### config.mk
export PLATFORM = asap7
export DESIGN_NAME = regfile_wrport
export DESIGN_NICKNAME = d
export VERILOG_FILES = /design/src/rtl/regfile_wrport.sv
export SDC_FILE = /design/constraint.sdc
export NUM_CORES = 1
export LEC_CHECK = 0
export BUFFER_PORTS_ARGS = -buffer_cell BUFx4_ASAP7_75t_R
export CORE_MARGIN = 1
export CORE_UTILIZATION = 40
export CORNER = TC
export CTS_BUF_LIST = BUFx4_ASAP7_75t_R
export DETAILED_ROUTE_END_ITERATION = 7
export GPL_ROUTABILITY_DRIVEN = 0
export SLEW_MARGIN = 20
export SYNTH_ARGS = -nofsm -noshare
export SYNTH_HDL_FRONTEND = slang
export SYNTH_SLANG_ARGS = --single-unit
### constraint.sdc
# times in ps, capacitances in fF
create_clock -name CLK -period 890 [get_ports CLK]
set_input_delay 133.5 -clock CLK [delete_from_list [all_inputs] [get_ports CLK]]
set_output_delay 133.5 -clock CLK [all_outputs]
set_load 2 [all_outputs]
### src/rtl/regfile_wrport.sv
// regfile_wrport: ARM R0..R15 write side with A/B writeback arbitration, B starvation guard, PC+4; REGWR_WRITETHRU_EN adds same-cycle forwarding
module regfile_wrport #(
  parameter int BITWIDTH = 32,
  parameter logic [BITWIDTH-1:0] RESET_PC = '0,
  parameter int MAX_STALL = 3
) (
  input  logic                CLK,
  input  logic                RST,
  input  logic                A_VALID,
  output logic                A_READY,
  input  logic [3:0]          A_ADDR,
  input  logic [BITWIDTH-1:0] A_DATA,
  input  logic                B_VALID,
  output logic                B_READY,
  input  logic [3:0]          B_ADDR,
  input  logic [BITWIDTH-1:0] B_DATA,
  input  logic                PC_INC,
  output logic [BITWIDTH-1:0] OUT0,
  output logic [BITWIDTH-1:0] OUT1,
  output logic [BITWIDTH-1:0] OUT2,
  output logic [BITWIDTH-1:0] OUT3,
  output logic [BITWIDTH-1:0] OUT4,
  output logic [BITWIDTH-1:0] OUT5,
  output logic [BITWIDTH-1:0] OUT6,
  output logic [BITWIDTH-1:0] OUT7,
  output logic [BITWIDTH-1:0] OUT8,
  output logic [BITWIDTH-1:0] OUT9,
  output logic [BITWIDTH-1:0] OUT10,
  output logic [BITWIDTH-1:0] OUT11,
  output logic [BITWIDTH-1:0] OUT12,
  output logic [BITWIDTH-1:0] OUT13,
  output logic [BITWIDTH-1:0] OUT14,
  output logic [BITWIDTH-1:0] OUT15,
  output logic                STARVE
);
  localparam logic [3:0] MAX = 4'(MAX_STALL);
  logic [BITWIDTH-1:0] regs [16];
  logic [BITWIDTH-1:0] outv [16];
  logic [3:0]          stall_cnt;
  logic                a_xfer, b_xfer, wen;
  logic [3:0]          waddr;
  logic [BITWIDTH-1:0] wdata;
  assign STARVE  = stall_cnt == MAX;
  assign A_READY = !(B_VALID && STARVE);
  assign B_READY = !A_VALID || STARVE;
  assign a_xfer  = A_VALID && A_READY;
  assign b_xfer  = B_VALID && B_READY;
  assign wen     = !RST && (a_xfer || b_xfer);
  assign waddr   = b_xfer ? B_ADDR : A_ADDR;
  assign wdata   = b_xfer ? B_DATA : A_DATA;
  always_ff @(posedge CLK) begin
    if (RST) begin
      for (int i = 0; i < 15; i++) regs[i] <= '0;
      regs[15]  <= RESET_PC;
      stall_cnt <= '0;
    end else begin
      if (wen) regs[waddr] <= wdata;
      if (PC_INC && !(wen && waddr == 4'd15)) regs[15] <= regs[15] + BITWIDTH'(4);
      stall_cnt <= (B_VALID && !B_READY) ? (STARVE ? stall_cnt : stall_cnt + 4'd1) : '0;
    end
  end
  always_comb begin
    for (int i = 0; i < 16; i++) begin
`ifdef REGWR_WRITETHRU_EN
      outv[i] = (wen && waddr == 4'(i)) ? wdata : regs[i];
`else
      outv[i] = regs[i];
`endif
    end
  end
  assign OUT0  = outv[0];
  assign OUT1  = outv[1];
  assign OUT2  = outv[2];
  assign OUT3  = outv[3];
  assign OUT4  = outv[4];
  assign OUT5  = outv[5];
  assign OUT6  = outv[6];
  assign OUT7  = outv[7];
  assign OUT8  = outv[8];
  assign OUT9  = outv[9];
  assign OUT10 = outv[10];
  assign OUT11 = outv[11];
  assign OUT12 = outv[12];
  assign OUT13 = outv[13];
  assign OUT14 = outv[14];
  assign OUT15 = outv[15];
endmodule

==> results.yml, run 1 <==
status:
  status: "complete, no violations"
grt:
  grt_pass1_wl_mm: 14.2
  grt_max_degree: 108
  grt-ovfl-total: 0
  grtUsageTotal_pct: 12.5
  grt_pass1_vias: 22200
cells_and_area:
  layout_commonest_cell: "BUFx4"
  drive_gt1_share_pct: 42.6
  final_util_pct: 48.9
  fin_area_um2: 396
  multi_input_area_um2: 135
  regArea_um2: 150
  area_growth_pct: 21.0
  fill_cells: 4282
  fin_nets: 3084
  num_antenna_cells: 0
  mostFrequentLayoutCells: "BUFx4, INVx1, DFFHQNx1"
drt:
  wire_per_inst_um: 3.03
  wl_mm: 10.1
  ant_nets: 0
  drt_iter0_drc: 415
  num_vias: 24900
  vias_per_cell: 7.48
  drc: 0
  drt-m2-wl_mm: 3.96
  dr_wl_m3_mm: 4.47
  first_pass_iters: 4
  top_layer: "M6"
  m4_length_mm: 1.29
worst_setup_path:
  arrival_ps: 670
  crit_path_end_kind: "register"
  startpoint_type: "register"
  critical_path.max_fanout: 36
  crit_required_ps: 976
  path_class: "register to register"
  r2r_setup_slack_ps: 306
placement:
  place_hpwl_mm: 7.18
  dpl_cell_area_um2: 380
  port_buffers: 591
timing:
  min_period_ps: 584
  rsz0062_at_grt: "no"
  final_max_slew_viol_count: 0
  hold_viol: 0
  slew_headroom_pct: 24.9
  worst_pin_slew_ps: 240
  setup_viol: 0
  fmax_ghz: 1.71
  fin_crit_sh_pct: 65.6
  finalClockSkew_ps: 8.14
  fin_setup_tns_ps: 0
clock_tree:
  cts-resized-gates: 0
  cts-buffers-inserted: 91
  clk_pin_slew_ps: 17
  cts_root_buffer: "BUFx4"
  clock_latency_ps: 107
  cts_setup_buffers: 0
  cts_max_level: 3
  clock-sinks: 516
  hold_buffers: 0
  cts_tree: "built"
  ctsLongestPathBuffers: 3
pwr:
  net-switching-power_w: 0.000380
  powerDensity_mw_per_mm2: 3710
  pwr-share-clk_pct: 35.6
  p_int_w: 0.00109
  swShare_pct: 25.9
  p_leak_nw: 455
  p_comb_share_pct: 13.7
  peakVddDrop_mv: 1.06
  p_seq_share_pct: 50.7
yosys:
  async_reset_ff_share_pct: 0
  synth_nets: 2594
  synth_area_um2: 327
  ys_ff_latch: 516
  synth_warnings: 1
  synthFlopType: "DFFHQNx1"
  ys_types: 32
  syn_avg_cell_area_um2: 0.130
  seq_area_frac_synth_pct: 46.0
  syn-instance-count: 2517
die:
  die-area_um2: 937
  ios: 592
  core_area_um2: 810
  start_util_pct: 40.4
  fp-row-count: 105
  die_height_um: 30.6
  fp.dieW_um: 30.6
hold_path:
  hold_path_class: "input pin to register"
job:
  drv_cap: 0
worst max-delay path, stage by stage, from the launching register on:
cell and delay [ps]:
DFFHQNx1 67, OR2x2 35, OA21x2 58, INVx2 72, NAND2x1 115, AO21x1 116, AOI221x1 57, AOI221x1 25
power groups by stage:
stage          combinational (W)  clock (W)  sequential (W)
2_1_floorplan           0.000126          0        0.000768
3_3_place_gp            0.000199          0        0.000770
3_5_place_dp            0.000199          0        0.000770
4_1_cts                 0.000200   0.000527        0.000746
5_1_grt                 0.000209   0.000553        0.000746
6_report                0.000201   0.000524        0.000745
Yosys cell counts (3+ instances only):
master    number  area, µm²
AND2x2         5      0.437
AND3x1        45       3.94
AND4x1         9      0.919
AO21x1        62       5.42
AO221x1       18       2.62
AO22x1         5      0.656
AO32x1         3      0.350
AOI221x1       4      0.816
AOI22x1        7       1.02
BUFx2        131       9.55
BUFx3         56       4.90
BUFx4f        19       2.22
BUFx6f        16       2.33
DFFHQNx1     516        150
INVx1        532       23.3
NAND2x1       17       1.49
NOR2x1        14       1.22
OA211x2        3      0.350
OA21x2       493       50.3
OAI21x1      488       56.9
OR2x2          8      0.700
OR3x1         23       2.01
OR4x1         19       1.94
OR5x1          5      0.583
XNOR2x2       12       1.92
final timing paths:
| kind | endpoint | cells after the start | startpoint |
|---|---|---|---|
| min | stall_cnt[1] | 2 | A_VALID |
| max reg2reg | regs[15][6] | 7 | stall_cnt[0] |
| min reg2reg | regs[15][26] | 1 | regs[15][26] |
| max | regs[15][6] | 7 | stall_cnt[0] |
layer usage:
layer | GRT usage, % | vias up
M4 | 5.81 | 382
M3 | 23.4 | 1798
M7 | 0 | -
M6 | 0.0333 | 0
M2 | 29.3 | 13600
M1 | - | 9123
M5 | 2.99 | 4
per-stage QoR:
step	setup slack (ps)	total power, W	hold slack, ps	cells
2_1_floorplan	486	0.000894	55.8	2517
3_3_place_gp	269	0.000969	57.7	3172
3_5_place_dp	263	0.000970	58.0	3172
4_1_cts	317	0.00147	47.6	3318
5_1_grt	286	0.00151	44.6	3323
6_report	306	0.00147	58.4	3323
registers in the layout, indices dropped and copies added (netlist names):
register / count
stall_cnt: 4
regs: 512
area by class of cell:
| cell class | instances | area share, % |
|---|---|---|
| Clock buffer | 137 | 3.53 |
| Multi-Input combinational cell | 1246 | 34.0 |
| Tap cell | 263 | 1.94 |
| Inverter | 533 | 5.89 |
| Timing Repair Buffer | 619 | 16.5 |
| Clock inverter | 9 | 0.136 |
| Sequential cell | 516 | 38.0 |
kinds of logic (layout without fill, tap and decap cells):
family	Yosys count	in the layout	share of synthesized area, %
compound gates	1085	1085	36.3
xor+xnor	13	13	0.637
buf+inv	755	1298	12.9
flops	516	516	46.0
simple gates	148	148	4.17
Power figures use the tool's default switching activity.
==> inputs of run 2 (changes only) <==
- clock period: 890 -> 565 ps (I/O delays scaled with it)
==> results.yml, run 2 (synthesized netlist as in run 1, its figures left out) <==
cells_and_area:
  largest_register_ff_count: 512
  fin_nets: 3111
  multi_input_area_um2: 135
  drive_gt1_share_pct: 43.2
  reg_top3: "regs (512), stall_cnt (4)"
  fin_area_um2: 398
  num_antenna_cells: 0
  layout_commonest_cell: "BUFx4"
  largest-register: "regs"
  layout.cells.non_filler: 3352
  mostFrequentLayoutCells: "BUFx4, INVx1, DFFHQNx1"
  area_growth_pct: 21.5
  regArea_um2: 150
  fill_cells: 4150
drt:
  first_pass_iters: 4
  vias_per_cell: 7.49
  drc: 0
  num_vias: 25100
  drt_iter0_drc: 469
  m4_length_mm: 1.17
  ant_nets: 0
  wire_per_inst_um: 3.02
  drt-m2-wl_mm: 4.07
  dr_wl_m3_mm: 4.47
  wl_mm: 10.1
clock_tree:
  cts_tree: "built"
  clock-sinks: 516
  clk_pin_slew_ps: 18
  cts-buffers-inserted: 92
  ctsLongestPathBuffers: 3
  clock_latency_ps: 108
  cts_root_buffer: "BUFx4"
  cts_max_level: 3
die:
  fp-row-count: 105
  die-area_um2: 937
  die_height_um: 30.6
  start_util_pct: 40.4
  core_area_um2: 810
  ios: 592
  fp.dieW_um: 30.6
worst_setup_path:
  crit_path_end_kind: "register"
  arrival_ps: 590
  critical_path.max_fanout: 56
  crit_required_ps: 657
  path_cells: "OR2x2 > OA21x2 > INVx2 > BUFx3 > AOI22x1 > AO21x2 > BUFx10 > OAI21x1 > OA21x2"
  max_stage_delay_ps: 66
  slowest_stage: "DFFHQNx1"
  crit_top_cell: "OA21x2"
  path_class: "register to register"
  startpoint_type: "register"
timing:
  whs_ps: 20.7
  finalClockSkew_ps: 8.12
  min_period_ps: 498
  fin_crit_sh_pct: 88.1
  worst_pin_slew_ps: 227
  hold_viol: 0
  setup_viol: 0
  fmax_ghz: 2.01
  rsz0062_at_grt: "no"
  fin_setup_tns_ps: 0
  slew_headroom_pct: 29.2
  final_max_slew_viol_count: 0
grt:
  grt_max_degree: 123
  grt_pass1_wl_mm: 14.4
  grt_pass1_vias: 22300
  grt-ovfl-total: 0
  grtUsageTotal_pct: 12.6
status:
  status: "complete, no violations"
placement:
  numPlacedInstances: 3201
  place_hpwl_mm: 7.32
  port_buffers: 591
  dpl_cell_area_um2: 383
job:
  drv_cap: 0
hold_path:
  hold_path_class: "input pin to register"
pwr:
  power_w: 0.00231
  powerDensity_mw_per_mm2: 5800
  p_leak_nw: 458
  peakVddDrop_mv: 1.77
==> run 2: cell types whose count changed in the layout (fill, tap and decap cells not counted), sizes merged <==
cell and delta:
BUF +17, INV +12
==> run 2: critical path: cells and delay by family, from the launching register on <==
kind,cells,cell delay [ps]
buf+inv,3,116
simple gates,1,38
flops,1,66
compound gates,5,214
==> run 2: through the flow <==
stage,util [%],setup slack (ps)
after floorplan,-,210
final,49.1,67.0
after global placement,47.3,54.3
after global routing,49.1,55.9
after CTS,49.1,78.6
after detailed placement,47.3,55.7
==> run 2: final cells by class <==
type | count | share of cell area [%]
clock inverters | 21 | 0.334
inverters | 533 | 5.87
flip-flops and latches | 516 | 37.8
clock buffers | 128 | 3.29
multi-input cells | 1246 | 33.9
well taps | 263 | 1.93
repair buffers | 645 | 16.9
==> run 2: path summary, 6_finish.rpt <==
check          startpoint            to  slack (ps)  cells past startpoint
min                   RST    regs[5][1]          21                      3
max          stall_cnt[0]    regs[3][7]          67                      9
min reg2reg  regs[15][26]  regs[15][26]          62                      1
max reg2reg  stall_cnt[0]    regs[3][7]          67                      9
==> run 2: power by group <==
group          internal [W]  switching, W  leakage, nW
Sequential          0.00114     0.0000322          114
Combinational      0.000144      0.000174          328
Clock              0.000410      0.000404         16.5
==> run 2: metal layers <==
metal	part of all wire [%]	up-vias	GRT usage (%)
M3	44	1850	23.7
M6	0	2	0
M5	4.2	6	3.42
M7	0	-	0
M2	40	13600	30.1
M1	-	9179	-
M4	12	433	4.92
==> run 2: what timing repair did <==
| item | CTS | global route |
|---|---|---|
| hold buffers | 1 | 0 |
| setup buffers | 0 | 0 |
| hold endpoints to repair | 2 | 0 |
| setup endpoints to repair | 0 | 0 |
| resized for setup | 0 | 0 |
==> inputs of run 3 (changes only) <==
- CORE_MARGIN: 1 -> 3
- CORE_UTILIZATION: 40 -> 36
==> results.yml, run 3 (synthesized netlist as in run 1, its figures left out) <==
status:
  status: "complete, no violations"
pwr:
  powerDensity_mw_per_mm2: 5830
  p_leak_nw: 461
  power_w: 0.00233
  peakVddDrop_mv: 1.55
cells_and_area:
  largest-register: "regs"
  layout_commonest_cell: "BUFx4"
  area_growth_pct: 22.3
  num_antenna_cells: 0
  drive_gt1_share_pct: 43.4
  fin_nets: 3121
  reg_top3: "regs (512), stall_cnt (4)"
  fill_cells: 4528
  largest_register_ff_count: 512
  layout.cells.non_filler: 3376
  final_util_pct: 44.8
  mostFrequentLayoutCells: "BUFx4, INVx1, DFFHQNx1"
timing:
  slew_headroom_pct: 13.5
  final_max_slew_viol_count: 0
  worst_pin_slew_ps: 277
  min_period_ps: 505
  layout_setup_ws_ps: 60.3
  fmax_ghz: 1.98
  fin_crit_sh_pct: 89.3
  setup_viol: 0
  hold_viol: 0
  finalClockSkew_ps: 10.2
  rsz0062_at_grt: "no"
  fin_setup_tns_ps: 0
placement:
  numPlacedInstances: 3219
  port_buffers: 591
  pre_cts_slack_ps: 89.2
  place_hpwl_mm: 8.82
worst_setup_path:
  crit_required_ps: 480
  ff2ff_path_depth: 8
  crit_path_end_kind: "primary output"
  critical_path.max_fanout: 27
  r2r_setup_slack_ps: 86
  path_class: "register to primary output"
  startpoint_type: "register"
  r2r-start: "stall_cnt[0]"
  arrival_ps: 420
  worst_r2r_endpoint: "regs[15][9]"
die:
  start_util_pct: 36.6
  fp.dieW_um: 36.2
  die_height_um: 36.2
  die-area_mm2: 0.00131
  core_area_um2: 893
  ios: 592
  fp-row-count: 110
grt:
  grtUsageTotal_pct: 10.2
  grt_max_degree: 115
  grt_pass1_wl_mm: 15.9
  grt-ovfl-total: 0
  grt_pass1_vias: 22100
drt:
  drt-m2-wl_mm: 4.21
  wl_mm: 11.6
  ant_nets: 0
  vias_per_cell: 7.27
  num_vias: 24500
  first_pass_iters: 4
  dr_wl_m3_mm: 4.88
  wire_per_inst_um: 3.43
  drt_iter0_drc: 478
  drc: 0
  m4_length_mm: 1.90
  top_layer: "M6"
clock_tree:
  clock_latency_ps: 112
  cts_tree: "built"
  cts_root_buffer: "BUFx4"
  cts_max_level: 3
  cts-buffers-inserted: 94
  ctsLongestPathBuffers: 3
  clk_pin_slew_ps: 19
  clock-sinks: 516
hold_path:
  worst_hold_path.endpoint: "regs[5][6]"
  hold_path_class: "input pin to register"
  hp-start: "RST"
  worst_hold_path.num_cells: 3
job:
  drv_cap: 0
-- run 3: layout make-up --
class	instances	area, µm²	share of cell area, %
inverter	533	23.3	5.83
multi-input combinational	1246	135	33.7
clock inverter	19	1.50	0.375
tap	276	8.05	2.01
sequential	516	150	37.6
clock buffer	133	13.6	3.39
timing repair buffer	653	68.5	17.1
-- run 3: metrics by stage --
| stage | hold slack [ps] | instance area [µm²] |
|---|---|---|
| finish | 15.4 | 400 |
| CTS | 9.05 | 399 |
| detailed placement | 58.5 | 384 |
| floorplan | 55.8 | 327 |
| global placement | 59.0 | 384 |
| global route | 4.86 | 400 |
-- run 3: timing repair --
item | 4_1_cts | 5_1_grt
gates resized for setup | 0 | 0
hold buffers | 1 | 0
setup buffers | 0 | 0
hold endpoints to repair | 2 | 0
-- run 3: worst max path at each step --
| stage | end | slack [ps] | cells after the start | from |
|---|---|---|---|---|
| finish | B_READY | 60 | 5 | stall_cnt[0] |
| global route | B_READY | 34 | 5 | stall_cnt[0] |
| CTS | B_READY | 55 | 5 | stall_cnt[0] |
| detailed placement | regs[8][16] | 89 | 8 | RST |
| global placement | regs[8][15] | 93 | 8 | RST |
| floorplan | regs[15][2] | 210 | 9 | RST |
-- run 3: worst max-delay path, stage by stage, from the launching register on --
cell,delay [ps]
DFFHQNx1,66
OR2x2,38
OA21x2,55
INVx2,42
BUFx3,48
BUFx4,45
-- run 3: power by group --
group / leakage, nW / internal (W) / total (W) / switching (W)
sequential: 114 / 0.00114 / 0.00117 / 0.0000315
clock: 17.2 / 0.000426 / 0.000833 / 0.000407
combinational: 330 / 0.000146 / 0.000327 / 0.000180
total: 461 / 0.00172 / 0.00233 / 0.000619
-- run 3: per-layer routing --
| metal | vias up | track usage [%] |
|---|---|---|
| M1 | 9200 | - |
| M2 | 13300 | 21.1 |
| M3 | 1626 | 18.5 |
| M4 | 401 | 7.95 |
| M5 | 4 | 2.99 |
| M6 | 0 | 0 |
| M7 | - | 0 |
